This run uses the IHP SG13G2 PDK with a modified .lib file. The gates' delay, capacitance and power values were changed, so the results differ from those of the original IHP SG13G2. The other PDK files (.lef, .gds, wire RC) are unchanged.

===== src/rtl/memo_trans_seq_pkg.sv =====
// memo_trans_pkg: state encoding, default sizing and mux-select codes shared
// by the run-level sequencer, its pointer tracker and anything talking to them.
package memo_trans_pkg;

    typedef enum logic [2:0] {
        ST_IDLE    = 3'd0,
        ST_LOAD    = 3'd1,
        ST_COMPUTE = 3'd2,
        ST_FLUSH   = 3'd3,
        ST_DONE    = 3'd4
    } state_t;

    localparam int DEPTH_A_DEF = 8;
    localparam int CNT_W_DEF   = 5;

    // DataInB mux codes: adder result or subber result
    localparam logic SEL_ADD = 1'b0;
    localparam logic SEL_SUB = 1'b1;

endpackage


===== src/rtl/memo_trans_seq_if.sv =====
// memo_trans_seq_if: run handshake plus memory strobes between a host/datapath
// (master side, issues start/abort and the comparator Sign) and the sequencer
// (slave side, answers with strobes, status and the phase counter).
interface memo_trans_seq_if #(
    parameter int CNT_W = memo_trans_pkg::CNT_W_DEF
) ();
    import memo_trans_pkg::*;

    logic             start;
    logic             abort;
    logic             Sign;
    logic             WEA;
    logic             IncA;
    logic             WEB;
    logic             IncB;
    logic             sel_sub;
    logic             busy;
    logic             done;
    logic             aborted;
    logic [CNT_W-1:0] counter;

    modport master (
        output start, abort, Sign,
        input  WEA, IncA, WEB, IncB, sel_sub, busy, done, aborted, counter
    );

    modport slave (
        input  start, abort, Sign,
        output WEA, IncA, WEB, IncB, sel_sub, busy, done, aborted, counter
    );

endinterface


===== src/rtl/memo_trans_seq_ptr_trk.sv =====
// memo_trans_ptr_trk: shadow of memory B's address pointer, plus detection of
// the flush step after which both memories' pointers sit at address 0 again.
module memo_trans_ptr_trk #(
    parameter int DEPTH_B = memo_trans_pkg::DEPTH_A_DEF / 2,
    parameter int B_W     = (DEPTH_B > 1) ? $clog2(DEPTH_B) : 1
) (
    input  logic clock,
    input  logic Reset,
    input  logic i_incB,
    input  logic i_aLast,
    output logic o_bBusy,
    output logic o_aligned
);
    import memo_trans_pkg::*;

    logic [B_W-1:0] r_b_ptr;
    logic [B_W-1:0] w_bPtrNext;

    // DEPTH_B is a power of two, so the natural wrap matches memory B's pointer
    assign w_bPtrNext = i_incB ? (r_b_ptr + 1'b1) : r_b_ptr;

    // follow every IncB the sequencer issues; reset together with the memories
    always_ff @(posedge clock or posedge Reset) begin
        if (Reset) begin
            r_b_ptr <= '0;
        end else begin
            r_b_ptr <= w_bPtrNext;
        end
    end

    assign o_bBusy   = (r_b_ptr != '0);
    assign o_aligned = i_aLast & (w_bPtrNext == '0);

endmodule


===== src/rtl/memo_trans_seq.sv =====
// memo_trans_seq: fills memory A, walks it pairwise into memory B, and on
// abort steps both pointers back to address 0 before reporting 'aborted'.
// All status and strobes are decoded from registered state only; sel_sub is
// the one output with a same-cycle path from an input (Sign).
module memo_trans_seq #(
    parameter int DEPTH_A = memo_trans_pkg::DEPTH_A_DEF,
    parameter int CNT_W   = memo_trans_pkg::CNT_W_DEF
) (
    input  logic              clock,
    input  logic              Reset,
    memo_trans_seq_if.slave   bus
);
    import memo_trans_pkg::*;

    localparam int               DEPTH_B   = DEPTH_A / 2;
    localparam logic [CNT_W-1:0] LAST_CNT  = CNT_W'(DEPTH_A - 1);
    localparam logic [CNT_W-1:0] DEPTH_CNT = CNT_W'(DEPTH_A);

    state_t           r_state;
    state_t           w_stateNext;
    logic [CNT_W-1:0] r_counter;
    logic [CNT_W-1:0] w_counterNext;
    logic             r_aborted;
    logic             w_abortedNext;

    logic w_wea;
    logic w_incA;
    logic w_web;
    logic w_incB;
    logic w_bBusy;
    logic w_aligned;
    logic w_last;
    logic w_aLast;

    assign w_last  = (r_counter == LAST_CNT);
    assign w_aLast = (r_state == ST_FLUSH) & w_last & w_incA;

    memo_trans_ptr_trk #(
        .DEPTH_B (DEPTH_B)
    ) u_ptr_trk (
        .clock     (clock),
        .Reset     (Reset),
        .i_incB    (w_incB),
        .i_aLast   (w_aLast),
        .o_bBusy   (w_bBusy),
        .o_aligned (w_aligned)
    );

    // memory strobes per phase; B is written once per A pair, on the odd word
    always_comb begin
        w_wea  = 1'b0;
        w_incA = 1'b0;
        w_web  = 1'b0;
        w_incB = 1'b0;
        case (r_state)
            ST_LOAD: begin
                w_wea  = 1'b1;
                w_incA = 1'b1;
            end
            ST_COMPUTE: begin
                w_incA = 1'b1;
                w_web  = r_counter[0];
                w_incB = r_counter[0];
            end
            ST_FLUSH: begin
                w_incA = (r_counter < DEPTH_CNT);
                w_incB = w_bBusy;
            end
            default: begin
            end
        endcase
    end

    // phase sequencing; an abort still lets its own cycle's strobes go out
    always_comb begin
        w_stateNext   = r_state;
        w_counterNext = r_counter;
        w_abortedNext = 1'b0;
        case (r_state)
            ST_IDLE: begin
                w_counterNext = '0;
                if (bus.start && !bus.abort) begin
                    w_stateNext = ST_LOAD;
                end
            end
            ST_LOAD, ST_COMPUTE: begin
                if (bus.abort) begin
                    if (w_last) begin
                        w_stateNext   = ST_IDLE;
                        w_counterNext = '0;
                        w_abortedNext = 1'b1;
                    end else begin
                        w_stateNext   = ST_FLUSH;
                        w_counterNext = r_counter + 1'b1;
                    end
                end else if (w_last) begin
                    w_stateNext   = (r_state == ST_LOAD) ? ST_COMPUTE : ST_DONE;
                    w_counterNext = '0;
                end else begin
                    w_counterNext = r_counter + 1'b1;
                end
            end
            ST_FLUSH: begin
                if (w_aligned) begin
                    w_stateNext   = ST_IDLE;
                    w_counterNext = '0;
                    w_abortedNext = 1'b1;
                end else begin
                    w_counterNext = r_counter + 1'b1;
                end
            end
            ST_DONE: begin
                w_stateNext   = ST_IDLE;
                w_counterNext = '0;
            end
            default: begin
                w_stateNext   = ST_IDLE;
                w_counterNext = '0;
            end
        endcase
    end

    // state, phase counter and the one-shot aborted flag
    always_ff @(posedge clock or posedge Reset) begin
        if (Reset) begin
            r_state   <= ST_IDLE;
            r_counter <= '0;
            r_aborted <= 1'b0;
        end else begin
            r_state   <= w_stateNext;
            r_counter <= w_counterNext;
            r_aborted <= w_abortedNext;
        end
    end

    assign bus.WEA     = w_wea;
    assign bus.IncA    = w_incA;
    assign bus.WEB     = w_web;
    assign bus.IncB    = w_incB;
    assign bus.sel_sub = (w_web & bus.Sign) ? SEL_SUB : SEL_ADD;
    assign bus.busy    = (r_state == ST_LOAD) || (r_state == ST_COMPUTE) ||
                         (r_state == ST_FLUSH);
    assign bus.done    = (r_state == ST_DONE);
    assign bus.aborted = r_aborted;
    assign bus.counter = r_counter;

endmodule

===== src/flat_wrapper.sv =====
// flat-port wrapper written by rule: the top's interface ports become plain ports
module memo_trans_seq_flat import memo_trans_pkg::*;
#(
    parameter int DEPTH_A = memo_trans_pkg::DEPTH_A_DEF,
    parameter int CNT_W   = memo_trans_pkg::CNT_W_DEF
)
  (clock, Reset, bus_start, bus_abort, bus_Sign, bus_WEA, bus_IncA, bus_WEB, bus_IncB, bus_sel_sub, bus_busy, bus_done, bus_aborted, bus_counter);
  memo_trans_seq_if #(.CNT_W(CNT_W)) bus_i ();
  input  logic clock;
  input  logic Reset;
  input wire logic [$bits(bus_i.start)-1:0] bus_start;
  input wire logic [$bits(bus_i.abort)-1:0] bus_abort;
  input wire logic [$bits(bus_i.Sign)-1:0] bus_Sign;
  output wire logic [$bits(bus_i.WEA)-1:0] bus_WEA;
  output wire logic [$bits(bus_i.IncA)-1:0] bus_IncA;
  output wire logic [$bits(bus_i.WEB)-1:0] bus_WEB;
  output wire logic [$bits(bus_i.IncB)-1:0] bus_IncB;
  output wire logic [$bits(bus_i.sel_sub)-1:0] bus_sel_sub;
  output wire logic [$bits(bus_i.busy)-1:0] bus_busy;
  output wire logic [$bits(bus_i.done)-1:0] bus_done;
  output wire logic [$bits(bus_i.aborted)-1:0] bus_aborted;
  output wire logic [$bits(bus_i.counter)-1:0] bus_counter;
  assign bus_i.start = bus_start;
  assign bus_i.abort = bus_abort;
  assign bus_i.Sign = bus_Sign;
  assign bus_WEA = bus_i.WEA;
  assign bus_IncA = bus_i.IncA;
  assign bus_WEB = bus_i.WEB;
  assign bus_IncB = bus_i.IncB;
  assign bus_sel_sub = bus_i.sel_sub;
  assign bus_busy = bus_i.busy;
  assign bus_done = bus_i.done;
  assign bus_aborted = bus_i.aborted;
  assign bus_counter = bus_i.counter;
  memo_trans_seq #(.DEPTH_A(DEPTH_A), .CNT_W(CNT_W)) u_core (.clock(clock), .Reset(Reset), .bus(bus_i));
endmodule

===== config.mk =====
export PLATFORM = ihp-sg13g2
export DESIGN_NAME = memo_trans_seq_flat
export DESIGN_NICKNAME = d
export VERILOG_FILES = /design/src/rtl/memo_trans_seq_pkg.sv /design/src/rtl/memo_trans_seq_if.sv /design/src/rtl/memo_trans_seq_ptr_trk.sv /design/src/rtl/memo_trans_seq.sv /design/src/flat_wrapper.sv
export SDC_FILE = /design/constraint.sdc
export NUM_CORES = 1
export LEC_CHECK = 0
export ABC_AREA = 1
export BUFFER_PORTS_ARGS = -buffer_cell sg13g2_buf_2
export CAP_MARGIN = 10
export CORE_AREA = 24 24 87 90
export CTS_BUF_LIST = sg13g2_buf_8 sg13g2_buf_16
export DETAILED_ROUTE_END_ITERATION = 8
export DIE_AREA = 0 0 111 114
export GPL_TIMING_DRIVEN = 0
export LIB_FILES = /design/modified/sg13g2_stdcell_typ_1p20V_25C.lib
export SLEW_MARGIN = 20
export SYNTH_ARGS = -nofsm -noshare
export SYNTH_HDL_FRONTEND = slang
export SYNTH_SLANG_ARGS = --single-unit
export TNS_END_PERCENT = 10

===== constraint.sdc =====
create_clock -name clock -period 0.92 [get_ports clock]
set_input_delay 0 -clock clock [delete_from_list [all_inputs] [get_ports clock]]
set_output_delay 0 -clock clock [all_outputs]
set_load 0.005 [all_outputs]

===== ihp-sg13g2_excerpts/config.mk =====
# From ihp-sg13g2/config.mk (excerpt)
# A value set with ?= is a default, which the design's own settings replace.
export DONT_USE_CELLS += \
sg13g2_lgcp_1 \
sg13g2_sighold \
sg13g2_slgcp_1 \
sg13g2_dfrbp_2
export IO_PLACER_V ?= Metal2
export IO_PLACER_H ?= Metal3
export MIN_ROUTING_LAYER    ?= Metal2
export MAX_ROUTING_LAYER    ?= Metal5

===== ihp-sg13g2_excerpts/tech.lef =====
# From ihp-sg13g2/lef/sg13g2_tech.lef (excerpt)
LAYER Metal2
  TYPE ROUTING ;
  DIRECTION VERTICAL ;
  PITCH 0.48 ;
  WIDTH 0.20 ;
END Metal2
LAYER Metal3
  TYPE ROUTING ;
  DIRECTION HORIZONTAL ;
  PITCH 0.42 ;
  WIDTH 0.20 ;
END Metal3
LAYER Metal4
  TYPE ROUTING ;
  DIRECTION VERTICAL ;
  PITCH 0.48 ;
  WIDTH 0.20 ;
END Metal4
LAYER Metal5
  TYPE ROUTING ;
  DIRECTION HORIZONTAL ;
  PITCH 0.42 ;
  WIDTH 0.20 ;
END Metal5
# From ihp-sg13g2/lef/sg13g2_stdcell.lef (excerpt)
SITE CoreSite
  CLASS CORE ;
  SIZE 0.48 BY 3.78 ;
END CoreSite

===== ihp-sg13g2_excerpts/setRC.tcl =====
# From ihp-sg13g2/setRC.tcl (excerpt)
# kohm/um and pF/um, for estimates until the routed wires are extracted.
set_layer_rc -layer Metal2 -resistance 2.53519E-03 -capacitance 1.69121E-04
set_layer_rc -layer Metal3 -resistance 1.54329E-03 -capacitance 1.82832E-04
set_layer_rc -layer Metal4 -resistance 6.31424E-04 -capacitance 1.66454E-04
set_layer_rc -layer Metal5 -resistance 6.84051E-04 -capacitance 8.57431E-05
set_wire_rc -signal -resistance 2.07259E-03 -capacitance 1.73072E-04
set_wire_rc -clock -resistance 2.48603E-03 -capacitance 1.44812E-04

===== ihp-sg13g2_excerpts/modified/cells.lib =====
/* Modified .lib (not the original IHP SG13G2 values) */
/* Excerpt of the modified library that the flow read. It holds, for a selection of cell families,
   the type with the most total area after synthesis of the first run. Some cells of the worst setup
   path after layout of the first run are included. Some of that path's arcs have their delay table,
   with only the index points near the path's slews and loads. The other tables are samples, cut to
   their first index points. Other cells, attributes and tables are omitted. */
/* /design/modified/sg13g2_stdcell_typ_1p20V_25C.lib (modified) */
library (sg13g2_stdcell_typ_1p20V_25C) {
  delay_model : table_lookup;
  capacitive_load_unit (1,pf);
  leakage_power_unit : "1pW";
  time_unit : "1ns";
  voltage_unit : "1V";
  input_threshold_pct_fall : 50;
  input_threshold_pct_rise : 50;
  nom_voltage : 1.2;
  output_threshold_pct_fall : 50;
  output_threshold_pct_rise : 50;
  slew_lower_threshold_pct_fall : 20;
  slew_lower_threshold_pct_rise : 20;
  slew_upper_threshold_pct_fall : 80;
  slew_upper_threshold_pct_rise : 80;
  power_lut_template (POWER_7x7ds1) {
    variable_1 : input_transition_time;
    variable_2 : total_output_net_capacitance;
  }
  lu_table_template (TIMING_DELAY_7x7ds1) {
    variable_1 : input_net_transition;
    variable_2 : total_output_net_capacitance;
  }
  power_lut_template (passive_POWER_7x1ds1) {
    variable_1 : input_transition_time;
  }
  cell (sg13g2_a21oi_1) {
    area : 9.072;
    cell_leakage_power : 107.608;
    pin (Y) {
      direction : "output";
      function : "!((A1*A2)+B1)";
      max_capacitance : 0.3;
      internal_power () {
        related_pin : "B1";
        rise_power (POWER_7x7ds1) {
          index_1 ("0.0186, 0.0966, 0.174");
          index_2 ("0.001, 0.0234");
          values ( \
            "0.00324103, 0.00388768", \
            "0.00315512, 0.00352801", \
            "0.00337768, 0.00341738" \
          );
        }
      }
    }
    pin (A1) {
      direction : "input";
      capacitance : 0.00232072;
    }
    pin (A2) {
      direction : "input";
      capacitance : 0.00234811;
    }
    pin (B1) {
      direction : "input";
      capacitance : 0.00221628;
    }
  }
  cell (sg13g2_a21oi_2) {
    area : 14.5152;
    pin (Y) {
      direction : "output";
      function : "!((A1*A2)+B1)";
      max_capacitance : 0.6;
      timing () {
        related_pin : "A2";
        timing_sense : negative_unate;
        timing_type : combinational;
        cell_rise (TIMING_DELAY_7x7ds1) {
          index_1 ("0.0186, 0.0966, 0.174");
          index_2 ("0.001, 0.0468");
          values ( \
            "0.0316171, 0.115148", \
            "0.0487001, 0.135691", \
            "0.0586118, 0.152948" \
          );
        }
        cell_fall (TIMING_DELAY_7x7ds1) {
          index_1 ("0.0186, 0.0966, 0.174, 0.3294");
          index_2 ("0.001, 0.0468");
          values ( \
            "0.0252496, 0.0855135", \
            "0.0425943, 0.108693", \
            "0.0537147, 0.1287", \
            "0.0689998, 0.161739" \
          );
        }
      }
    }
    pin (A1) {
      direction : "input";
      capacitance : 0.00447604;
    }
    pin (A2) {
      direction : "input";
      capacitance : 0.00468182;
    }
    pin (B1) {
      direction : "input";
      capacitance : 0.00434288;
    }
  }
  cell (sg13g2_and2_1) {
    area : 9.072;
    cell_leakage_power : 258.707;
    pin (X) {
      direction : "output";
      function : "(A*B)";
      max_capacitance : 0.3;
      timing () {
        related_pin : "A";
        timing_sense : positive_unate;
        timing_type : combinational;
        cell_rise (TIMING_DELAY_7x7ds1) {
          index_1 ("0.0186, 0.0966");
          index_2 ("0.001, 0.0234, 0.039");
          values ( \
            "0.0384525, 0.0783476, 0.103695", \
            "0.0571226, 0.0975821, 0.122886" \
          );
        }
      }
    }
    pin (A) {
      direction : "input";
      capacitance : 0.0021866;
    }
    pin (B) {
      direction : "input";
      capacitance : 0.00218106;
    }
  }
  cell (sg13g2_buf_2) {
    area : 9.072;
    cell_leakage_power : 306.811;
    pin (X) {
      direction : "output";
      function : "A";
      max_capacitance : 0.6;
      timing () {
        related_pin : "A";
        timing_sense : positive_unate;
        timing_type : combinational;
        cell_rise (TIMING_DELAY_7x7ds1) {
          index_1 ("0.0186, 0.0966, 0.174");
          index_2 ("0.001, 0.0468, 0.078");
          values ( \
            "0.0487794, 0.109796, 0.147871", \
            "0.0813523, 0.143309, 0.181343", \
            "0.102428, 0.165673, 0.203765" \
          );
        }
      }
    }
    pin (A) {
      direction : "input";
      capacitance : 0.00254068;
    }
  }
  cell (sg13g2_dfrbpq_1) {
    area : 48.9888;
    cell_leakage_power : 689.197;
    pin (Q) {
      direction : "output";
      function : "IQ";
      max_capacitance : 0.3;
      timing () {
        related_pin : "CLK";
        timing_sense : non_unate;
        timing_type : rising_edge;
        cell_fall (TIMING_DELAY_7x7ds1) {
          index_1 ("0.0186, 0.0966, 0.174");
          index_2 ("0.0234, 0.039");
          values ( \
            "0.15893, 0.185236", \
            "0.187608, 0.214018", \
            "0.206801, 0.233182" \
          );
        }
      }
    }
    pin (CLK) {
      direction : "input";
      capacitance : 0.00290816;
      internal_power () {
        rise_power (passive_POWER_7x1ds1) {
          index_1 ("0.0186, 0.0966, 0.174");
          values ( \
            "0.0141399, 0.0136454, 0.0136792" \
          );
        }
      }
    }
    pin (D) {
      direction : "input";
      capacitance : 0.0014906;
    }
    pin (RESET_B) {
      direction : "input";
      capacitance : 0.00534099;
    }
    ff (IQ,IQN) {
      clear : "RESET_B'";
      clocked_on : "CLK";
      next_state : "D";
    }
  }
  cell (sg13g2_inv_1) {
    area : 5.4432;
    cell_leakage_power : 62.3732;
    pin (Y) {
      direction : "output";
      function : "!(A)";
      max_capacitance : 0.3;
      timing () {
        related_pin : "A";
        timing_sense : negative_unate;
        timing_type : combinational;
        cell_rise (TIMING_DELAY_7x7ds1) {
          index_1 ("0.0186, 0.0966");
          index_2 ("0.001, 0.0234");
          values ( \
            "0.0220042, 0.0908397", \
            "0.0426217, 0.136296" \
          );
        }
      }
    }
    pin (A) {
      direction : "input";
      capacitance : 0.0026954;
    }
  }
  cell (sg13g2_nand2_1) {
    area : 7.2576;
    cell_leakage_power : 133.243;
    pin (Y) {
      direction : "output";
      function : "!(A*B)";
      max_capacitance : 0.3;
    }
    pin (A) {
      direction : "input";
      capacitance : 0.00300137;
    }
    pin (B) {
      direction : "input";
      capacitance : 0.00309724;
    }
  }
  cell (sg13g2_nand3_1) {
    area : 9.072;
    pin (Y) {
      direction : "output";
      function : "!(A*B*C)";
      max_capacitance : 0.3;
      timing () {
        related_pin : "A";
        timing_sense : negative_unate;
        timing_type : combinational;
        cell_fall (TIMING_DELAY_7x7ds1) {
          index_1 ("0.0186, 0.0966");
          index_2 ("0.001, 0.0234, 0.039");
          values ( \
            "0.0448082, 0.183848, 0.278772", \
            "0.070809, 0.221423, 0.316887" \
          );
        }
      }
    }
    pin (A) {
      direction : "input";
      capacitance : 0.00299496;
    }
    pin (B) {
      direction : "input";
      capacitance : 0.00312987;
    }
    pin (C) {
      direction : "input";
      capacitance : 0.00309834;
    }
  }
  cell (sg13g2_nor2_1) {
    area : 7.2576;
    cell_leakage_power : 87.8989;
    pin (Y) {
      direction : "output";
      function : "!(A+B)";
      max_capacitance : 0.3;
      internal_power () {
        related_pin : "B";
        rise_power (POWER_7x7ds1) {
          index_1 ("0.0186, 0.0966, 0.174");
          index_2 ("0.001, 0.0234");
          values ( \
            "0.00218997, 0.00259958", \
            "0.00210819, 0.00235125", \
            "0.00225926, 0.00232957" \
          );
        }
      }
    }
    pin (A) {
      direction : "input";
      capacitance : 0.00261498;
    }
    pin (B) {
      direction : "input";
      capacitance : 0.00251039;
    }
  }
  cell (sg13g2_nor2_2) {
    area : 10.8864;
    pin (Y) {
      direction : "output";
      function : "!(A+B)";
      max_capacitance : 0.3;
      timing () {
        related_pin : "B";
        timing_sense : negative_unate;
        timing_type : combinational;
        cell_rise (TIMING_DELAY_7x7ds1) {
          index_1 ("0.0186, 0.0966, 0.174");
          index_2 ("0.001, 0.0234, 0.039");
          values ( \
            "0.0298185, 0.0953445, 0.139176", \
            "0.0495215, 0.127912, 0.172728", \
            "0.0596602, 0.155148, 0.203928" \
          );
        }
      }
    }
    pin (A) {
      direction : "input";
      capacitance : 0.00499086;
    }
    pin (B) {
      direction : "input";
      capacitance : 0.00481972;
    }
  }
  cell (sg13g2_xnor2_1) {
    area : 14.5152;
    cell_leakage_power : 245.406;
    pin (Y) {
      direction : "output";
      function : "!(A^B)";
      max_capacitance : 0.3;
      timing () {
        related_pin : "B";
        timing_sense : non_unate;
        timing_type : combinational;
        cell_rise (TIMING_DELAY_7x7ds1) {
          index_1 ("0.0186, 0.0966");
          index_2 ("0.001, 0.0234, 0.039");
          values ( \
            "0.037712, 0.144168, 0.216186", \
            "0.0603513, 0.172978, 0.245229" \
          );
        }
      }
    }
    pin (A) {
      direction : "input";
      capacitance : 0.00427256;
    }
    pin (B) {
      direction : "input";
      capacitance : 0.00386712;
    }
  }
}

(results with the modified .lib)
**The excerpt's cells in the synthesized netlist of the first run**

Instances and area:

| library cell | number | area of all instances (um^2) |
|---|---|---|
| dfrbpq_1 | 11 | 538.9 |
| nor2_1 | 14 | 101.6 |
| a21oi_1 | 9 | 81.6 |
| and2_1 | 9 | 81.6 |
| inv_1 | 13 | 70.8 |
| a21oi_2 | 2 | 29.0 |
| xnor2_1 | 2 | 29.0 |
| nand2_1 | 3 | 21.8 |
| nor2_2 | 1 | 10.9 |
| buf_2 | 1 | 9.1 |
| nand3_1 | 1 | 9.1 |
| other types (9) | 13 | 150.5 |
| total | 79 | 1,133.9 |

**Cell delays on the worst setup path of the routed design of the first run**

Extracted parasitics: loads include the wires, and delays are computed at the effective capacitance, not at the whole load.

- Kind: register -> register
- Clock arrival at the launching flip-flop: 0.1099 ns

Arc by arc:

| library cell | arc | transitions | input wire delay (ns) | input slew (ns) | fanout | output load (pF) | arc delay (ns) |
|---|---|---|---|---|---|---|---|
| dfrbpq_1 | CLK -> Q | rise -> fall | 0.0000 | 0.0246 | 5 | 0.0302 | 0.1726 |
| nor2_2 | B -> Y | fall -> rise | 0.0002 | 0.0746 | 3 | 0.0134 | 0.0852 |
| nand3_1 | A -> Y | rise -> fall | 0.0002 | 0.0749 | 1 | 0.0094 | 0.1189 |
| a21oi_2 | A2 -> Y | fall -> rise | 0.0001 | 0.1064 | 2 | 0.0103 | 0.0677 |
| xnor2_1 | B -> Y | rise -> rise | 0.0001 | 0.0451 | 3 | 0.0127 | 0.1020 |
| a21oi_2 | A2 -> Y | rise -> fall | 0.0001 | 0.1052 | 2 | 0.0107 | 0.0579 |
| nor2b_2 | A -> Y | fall -> rise | 0.0002 | 0.0352 | 3 | 0.0123 | 0.0666 |
| and2_1 | A -> X | rise -> rise | 0.0001 | 0.0653 | 1 | 0.0023 | 0.0520 |

- Arrival time: 0.8338 ns
- Data required time: 0.9460 ns
- Setup slack: 0.1123 ns

(results with the modified .lib)
==> results of run 1 <==
==> cells in the mapped netlist <==
master and count:
sg13g2_dfrbpq_1 11, sg13g2_xnor2_1 2, sg13g2_and2_1 9, sg13g2_inv_4 1
sg13g2_buf_2 1, sg13g2_nor2_2 1, sg13g2_and3_1 2, sg13g2_inv_1 13
sg13g2_nor3_1 3, sg13g2_a22oi_1 2, sg13g2_a21o_1 1, sg13g2_nor2b_2 1
sg13g2_nand3_1 1, sg13g2_a21oi_1 9, sg13g2_nand2_2 1, sg13g2_a21oi_2 2
sg13g2_nand2_1 3, sg13g2_nor3_2 1, sg13g2_nor2_1 14, sg13g2_and3_2 1
==> metal layers <==
metal / global-route usage, % / wire length, microns / up-vias
Metal1: - / - / 305
Metal2: 7.33 / 1240 / 246
Metal3: 4.26 / 1010 / 6
Metal4: 0 / 16 / 0
Metal5: 0 / 0 / -
==> sequential cells by signal (all words and copies together), names as in the netlist <==
register	flops
u_core.r_state	3
u_core.u_ptr_trk.r_b_ptr	2
u_core.bus.aborted	1
u_core.bus.counter	5
==> stage by stage <==
step / util, % / area, sq um / hold WS (ns)
CTS: 36.1 / 1370 / 0.0448
floorplan: - / 1130 / 0.0365
global route: 36.1 / 1370 / 0.0553
detailed placement: 34.1 / 1300 / 0.152
finish: 36.1 / 1370 / 0.0464
global placement: 33.9 / 1290 / 0.145
==> worst register-to-register path: cells and delay by family, from the launching register on <==
| family | cells | stage delay (ns) |
|---|---|---|
| XOR/XNOR | 1 | 0.10 |
| AND/OR/NAND/NOR | 4 | 0.33 |
| AO/OA/AOI/OAI | 2 | 0.13 |
| flip-flops | 1 | 0.17 |
==> where the power goes <==
| group | switching [W] | internal [W] | total, W |
|---|---|---|---|
| combinational | 0.000459 | 0.000500 | 0.000958 |
| clock | 0.000129 | 0.000266 | 0.000395 |
| sequential | 0.000115 | 0.00120 | 0.00132 |
| total | 0.000703 | 0.00197 | 0.00267 |
==> kinds of logic after synthesis <==
logic type	synth area share, %
AND/OR/NAND/NOR	29.1
XOR/XNOR	2.56
buffers and inverters	8.00
AO/OA/AOI/OAI	12.8
flip-flops	47.5
==> cell type report <==
class / instances / area [sq um]
Buffer: 1 / 9.07
Clock buffer: 3 / 70.8
Clock inverter: 1 / 5.44
Fill cell: 257 / 2430
Inverter: 14 / 81.6
Multi-Input combinational cell: 53 / 504
Sequential cell: 11 / 539
Timing Repair Buffer: 18 / 161
==> path summary, 6_finish.rpt <==
path / startpoint / to / slack, ns
min reg2reg: u_core.bus.counter[4] / u_core.bus.counter[4] / 0.23
min: bus_abort / u_core.r_state[0] / 0.05
max in group asynchronous: Reset / u_core.r_state[1] / 0.51
max reg2reg: u_core.r_state[2] / u_core.r_state[2] / 0.11
max: u_core.r_state[2] / u_core.r_state[2] / 0.11
min in group asynchronous: Reset / u_core.bus.counter[2] / 0.14
==> qor_table.md, run 1 <==
| Metric | Value | Unit |
| --- | --- | --- |
| Status | finished clean | - |
| Count of buffers inserted at the top-level ports | 17 | - |
| Non-filler cells in the finished layout | 101 | - |
| Static power due to leakage | 160 | nW |
| Clock tree from TritonCTS | built | - |
| # Taps | 0 | - |
| Effective utilization at floorplan | 29.8 | % |
| Final layout net count | 107 | - |
| Maximum clock rate | 1.24 | GHz |
| Kind of critical path | reg -> reg | - |
| Standard-cell row count | 16 | - |
| Yosys cell types | 20 | - |
| Required time of the worst setup path | 0.95 | ns |
| Aggregate global-route resource usage | 2.79 | % |
| DR DRC count | 0 | - |
| Worst Hold Path Cells | 3 | - |
| Max-fanout violation count | 0 | - |
| Cell count after synthesis | 79 | - |
| Unrepaired setup endpoints after global routing | false | - |
| CTS HTree Levels | 1 | - |
| WL per Instance | 22.4 | microns |
| Worst Skew | 0.00195 | ns |
| Synthesized area divided by synthesized cell count | 14.4 | sq um |
| Commonest cells after routing, fill and taps aside | 18 x sg13g2_buf_2, 14 x sg13g2_nor2_1, 14 x sg13g2_inv_1, 11 x sg13g2_dfrbpq_1 | - |
| Final number of setup-violating endpoints | 0 | - |
| CP max stage delay | 0.17 | ns |
| Relative slew slack | 91.3 | % |
| Dominant cells by area after synthesis | sg13g2_dfrbpq_1 48%, sg13g2_nor2_1 9.0%, sg13g2_a21oi_1 7.2% | - |
| Setup slack after layout | 0.112 | ns |
| CP max FO | 5 | - |
| Total design power | 0.00267 | W |
| Most common cell type on the critical path | sg13g2_a21oi_2 | - |
| Synthesized netlist net count | 84 | - |
| Sequential area share after synthesis | 47.5 | % |
| Number of max-slew violations in the final report | 0 | - |
| Via count of the first global-routing pass | 570 | - |
| Critical path buffers and inverters | 0 | - |
| Antenna viol nets, final | 0 | - |
| Startpoint type of the worst setup path | flip-flop | - |
| Post-layout minimum cycle time | 0.808 | ns |
| Proportion of netlist area held by the largest area contributor | 47.5 | % |
| Core Footprint | 3800 | sq um |
| PD cells | 1950 | nW/um^2 |
| Floorplan die height | 114 | microns |
| Sort of element at the end of the critical path | flip-flop | - |
| Pre-antenna DRT Iters | 4 | - |
| Final hold violation count | 0 | - |
| Layout cell share with drive strength beyond 1 | 28.7 | % |
| HPWL after detailed placement | 1.81 | mm |
| Worst reg2reg path depth | 7 | - |
| Most common cell after layout, fill and taps aside | sg13g2_buf_2 | - |
| Yosys warnings | 1 | - |
| Via-to-Cell Ratio | 5.51 | - |
| Cts repair resizes | 0 | - |
| Routed wire length | 2.27 | mm |
| Clock transition at path regs | 0.02 | ns |
| Die footprint | 12700 | sq um |
| N_diodes | 0 | - |
| Pre-CTS setup slack | 0.121 | ns |
| Count of pins on the block boundary | 18 | - |
| Cell area after synthesis | 1130 | sq um |
| Pin count of the biggest net entering global routing | 9 | - |
| CP delay by family, top | simple AND/OR/NAND/NOR gates | - |
| Number of buffers inserted for hold repair after clock tree synthesis | 0 | - |
| Number of synthesized register bits | 11 | - |
| Number of antenna violations at the first check in global routing | 0 | - |
| Max Buffers Root-to-Sink | 2 | - |
| Worst Tran Pin Value | 0.218 | ns |
| Hold WC Path Type | in -> reg | - |
| DRT iter0 DRCs | 28 | - |
| Layout-stage area growth over the synthesis result | 21.0 | % |
| Yosys top cell by area | sg13g2_dfrbpq_1 | - |
| Die W | 111 | microns |
| Total of max-cap violations | 0 | - |
| CTS Root Buffer Type | sg13g2_buf_8 | - |
| Number of placed instances, taps included | 97 | - |
| TNS Setup | 0 | ns |
| Number of buffers created by CTS | 3 | - |
| Number of buffers inserted to repair setup after CTS | 0 | - |
| Critical path, cell by cell | nor2_2 -> nand3_1 -> a21oi_2 -> xnor2_1 -> a21oi_2 -> nor2b_2 -> and2_1 | - |
| Arrival @ worst endpoint | 0.83 | ns |
| Worst vdd ir | 8.31 | mV |
| Share of the cycle needed by the critical path after routing | 87.8 | % |
| Global route overflow | 0 | - |
| First-pass GRT wire length | 3.66 | mm |
| Clock sink count | 11 | - |
| Max stage delay cell, worst path | sg13g2_dfrbpq_1 | - |
| Routability congestion estimate | 0.506 | - |
| Source-to-sink clock delay at the later pin of the worst-skew pair | 0.11 | ns |
| Detailed-route via count | 557 | - |
| Count of cell instances traversed by the critical path | 7 | - |
(Power assumes the default switching activity.)
==> inputs of run 2 (changes only) <==
--- a/config.mk
+++ b/config.mk
@@ -6,14 +6,15 @@
 export NUM_CORES = 1
 export LEC_CHECK = 0
 export ABC_AREA = 1
-export BUFFER_PORTS_ARGS = -buffer_cell sg13g2_buf_2
 export CAP_MARGIN = 10
 export CORE_AREA = 24 24 87 90
 export CTS_BUF_LIST = sg13g2_buf_8 sg13g2_buf_16
 export DETAILED_ROUTE_END_ITERATION = 8
 export DIE_AREA = 0 0 111 114
+export DONT_BUFFER_PORTS = 1
 export GPL_TIMING_DRIVEN = 0
 export LIB_FILES = /design/modified/sg13g2_stdcell_typ_1p20V_25C.lib
+export REMOVE_ABC_BUFFERS = 1
 export SLEW_MARGIN = 20
 export SYNTH_ARGS = -nofsm -noshare
 export SYNTH_HDL_FRONTEND = slang
(results with the modified .lib)
==> qor_table.md, run 2 (same netlist as run 1, synthesis figures left out) <==
| Metric | Value | Unit | vs previous |
| --- | --- | --- | --- |
| Status | finished clean | - |  |
| Required time of the worst setup path | 0.94 | ns | about the same |
| Commonest cells after routing, fill and taps aside | 14 x sg13g2_nor2_1, 14 x sg13g2_inv_1, 11 x sg13g2_dfrbpq_1, 9 x sg13g2_a21oi_1, 9 x sg13g2_and2_1 | - |  |
| Standard-cell row count | 16 | - | unchanged |
| Worst Tran Pin Value | 0.215 | ns | -0.00389 ns |
| Die W | 111 | microns | unchanged |
| Non-filler cells in the finished layout | 84 | - | -17% |
| Number of antenna violations at the first check in global routing | 0 | - | unchanged |
| Source of the worst register-to-register timing path | u_core.r_state[0] | - |  |
| CTS Root Buffer Type | sg13g2_buf_8 | - |  |
| Launching instance or port of the critical path | u_core.r_state[0] | - |  |
| Worst Hold Path Cells | 1 | - | -2 |
| Worst vdd ir | 8.13 | mV | -2.3% |
| Cts repair resizes | 0 | - | unchanged |
| Clock tree from TritonCTS | built | - |  |
| Footprint of the multi-input gates | 504 | sq um | unchanged |
| Antenna viol nets, final | 0 | - | unchanged |
| Startpoint type of the worst setup path | flip-flop | - |  |
| Final layout net count | 90 | - | -16% |
| Worst Skew | 0.000820 | ns | -0.00113 ns |
| Clock sink count | 11 | - | unchanged |
| Global routing usage on Metal4 | 0 | % | unchanged |
| Routed wire length | 2.02 | mm | -11% |
| Kind of critical path | reg -> reg | - |  |
| Number of buffers created by CTS | 3 | - | unchanged |
| Layout cell share with drive strength beyond 1 | 13.1 | % | -16 points |
| Cell Area, Placed | 1130 | sq um | -13% |
| Arrival @ worst endpoint | 0.78 | ns | -0.05 ns |
| Share of the cycle needed by the critical path after routing | 83.3 | % | -4.5 points |
| Floorplan die height | 114 | microns | unchanged |
| TNS Setup | 0 | ns | unchanged |
| Post-layout minimum cycle time | 0.766 | ns | -0.0412 ns |
| Final hold violation count | 0 | - | unchanged |
| Metal2 GRT Util | 6.48 | % | -0.85 points |
| Detailed-route via count | 503 | - | -9.7% |
| Static power due to leakage | 165 | nW | +3.5% |
| WL per Instance | 24.1 | microns | +7.2% |
| Fill cells | 255 | - | -0.78% |
| Max-fanout violation count | 0 | - | unchanged |
| Count of buffers inserted at the top-level ports | 0 | - | -17 |
| Register cell area after layout | 539 | sq um | unchanged |
| Number of max-slew violations in the final report | 0 | - | unchanged |
| Finished layout cell area | 1220 | sq um | -11% |
| Worst reg2reg path depth | 7 | - | unchanged |
| Sort of element at the end of the critical path | flip-flop | - |  |
| Pre-antenna DRT Iters | 4 | - | unchanged |
| Effective utilization at floorplan | 29.8 | % | unchanged |
| Worst hold path startpoint | bus_Sign | - |  |
| R2R Path End | u_core.r_state[0] | - |  |
| Pin count of the biggest net entering global routing | 9 | - | unchanged |
| Die footprint | 12700 | sq um | unchanged |
| Layout-stage area growth over the synthesis result | 8.00 | % |  |
| Hold worst-path end | bus_sel_sub | - |  |
| Metal3 track utilization from global routing | 3.69 | % | -0.57 points |
| Number of placed instances, taps included | 79 | - | -19% |
| Count of pins on the block boundary | 18 | - | unchanged |
| CP max FO | 5 | - | unchanged |
| # Taps | 0 | - | unchanged |
| PD cells | 2020 | nW/um^2 | +4.0% |
| GRT busiest layer | Metal2 | - |  |
| Unrepaired setup endpoints after global routing | false | - |  |
| DRT iter0 DRCs | 39 | - | +39% |
| Flip-flop count of the largest register, all copies and words added | 5 | - | unchanged |
| Source-to-sink clock delay at the later pin of the worst-skew pair | 0.11 | ns | about the same |
| DR DRC count | 0 | - | unchanged |
| Register-to-register setup slack | 0.15 | ns | +0.04 ns |
| N_diodes | 0 | - | unchanged |
| Aggregate global-route resource usage | 2.45 | % | -0.35 points |
| Via-to-Cell Ratio | 5.99 | - | +8.6% |
| Relative slew slack | 91.4 | % | +0.16 points |
| Hold WC Path Type | in -> out | - |  |
| Maximum clock rate | 1.30 | GHz | +5.4% |
| Via count of the first global-routing pass | 506 | - | -11% |
| Final number of setup-violating endpoints | 0 | - | unchanged |
| CTS HTree Levels | 1 | - | unchanged |
| Core Footprint | 3800 | sq um | unchanged |
| Total design power | 0.00248 | W | -7.1% |
| First-pass GRT wire length | 3.25 | mm | -11% |
| Global route overflow | 0 | - | unchanged |
| Routability congestion estimate | 0.511 | - | +0.95% |
| HPWL after detailed placement | 1.66 | mm | -8.5% |
| Max Buffers Root-to-Sink | 2 | - | unchanged |
| Total of max-cap violations | 0 | - | unchanged |
| Clock transition at path regs | 0.02 | ns | about the same |
## run 2: cell types whose count changed in the layout (fill, tap and decap cells not counted)
cell / delta
sg13g2_buf_2: -18
sg13g2_dlygate4sd3_1: +1
## run 2: critical path, cell delays in order (launching register included)
cell and delay (ns):
sg13g2_dfrbpq_1 0.17, sg13g2_inv_1 0.05, sg13g2_nor3_2 0.12, sg13g2_nor2_1 0.07, sg13g2_a21oi_1 0.07, sg13g2_a21oi_1 0.06, sg13g2_nor2b_2 0.09, sg13g2_a21oi_1 0.04
## run 2: worst max-delay path by stage
stage                                   end  slack, ns  depth (start not counted)
after floorplan           u_core.r_state[2]       0.25                          8
after global placement    u_core.r_state[2]       0.16                          7
after detailed placement  u_core.r_state[0]       0.15                          7
after CTS                 u_core.r_state[0]       0.14                          7
after global routing      u_core.r_state[0]       0.04                          7
final                     u_core.r_state[0]       0.15                          7
## run 2: layout make-up
type	count	area share, %
Timing Repair Buffer	2	1.93
Clock buffer	3	5.78
Sequential cell	11	44.0
Multi-Input combinational cell	53	41.2
Clock inverter	1	0.444
Inverter	14	6.67
## run 2: metal layers
metal | vias to the layer above | routed length (microns)
Metal5 | - | 0
Metal4 | 0 | 31
Metal3 | 7 | 949
Metal2 | 227 | 1040
Metal1 | 269 | -
## run 2: power by group
| group | internal [W] | switching [W] |
|---|---|---|
| Combinational | 0.000366 | 0.000401 |
| Clock | 0.000265 | 0.000116 |
| Sequential | 0.00120 | 0.000129 |
## run 2: timing repair
action / CTS / global route
hold buffers: 1 / 0
endpoints found under the hold margin: 1 / 0
setup buffers: 0 / 0
## run 2: stage by stage
stage,setup slack [ns],hold slack (ns),utilization [%]
after floorplan,0.254,0.0365,-
after global placement,0.164,0.0446,29.6
after detailed placement,0.150,0.0432,29.8
after CTS,0.144,0.0393,32.2
after global routing,0.0376,0.0467,32.2
final,0.154,0.0409,32.2
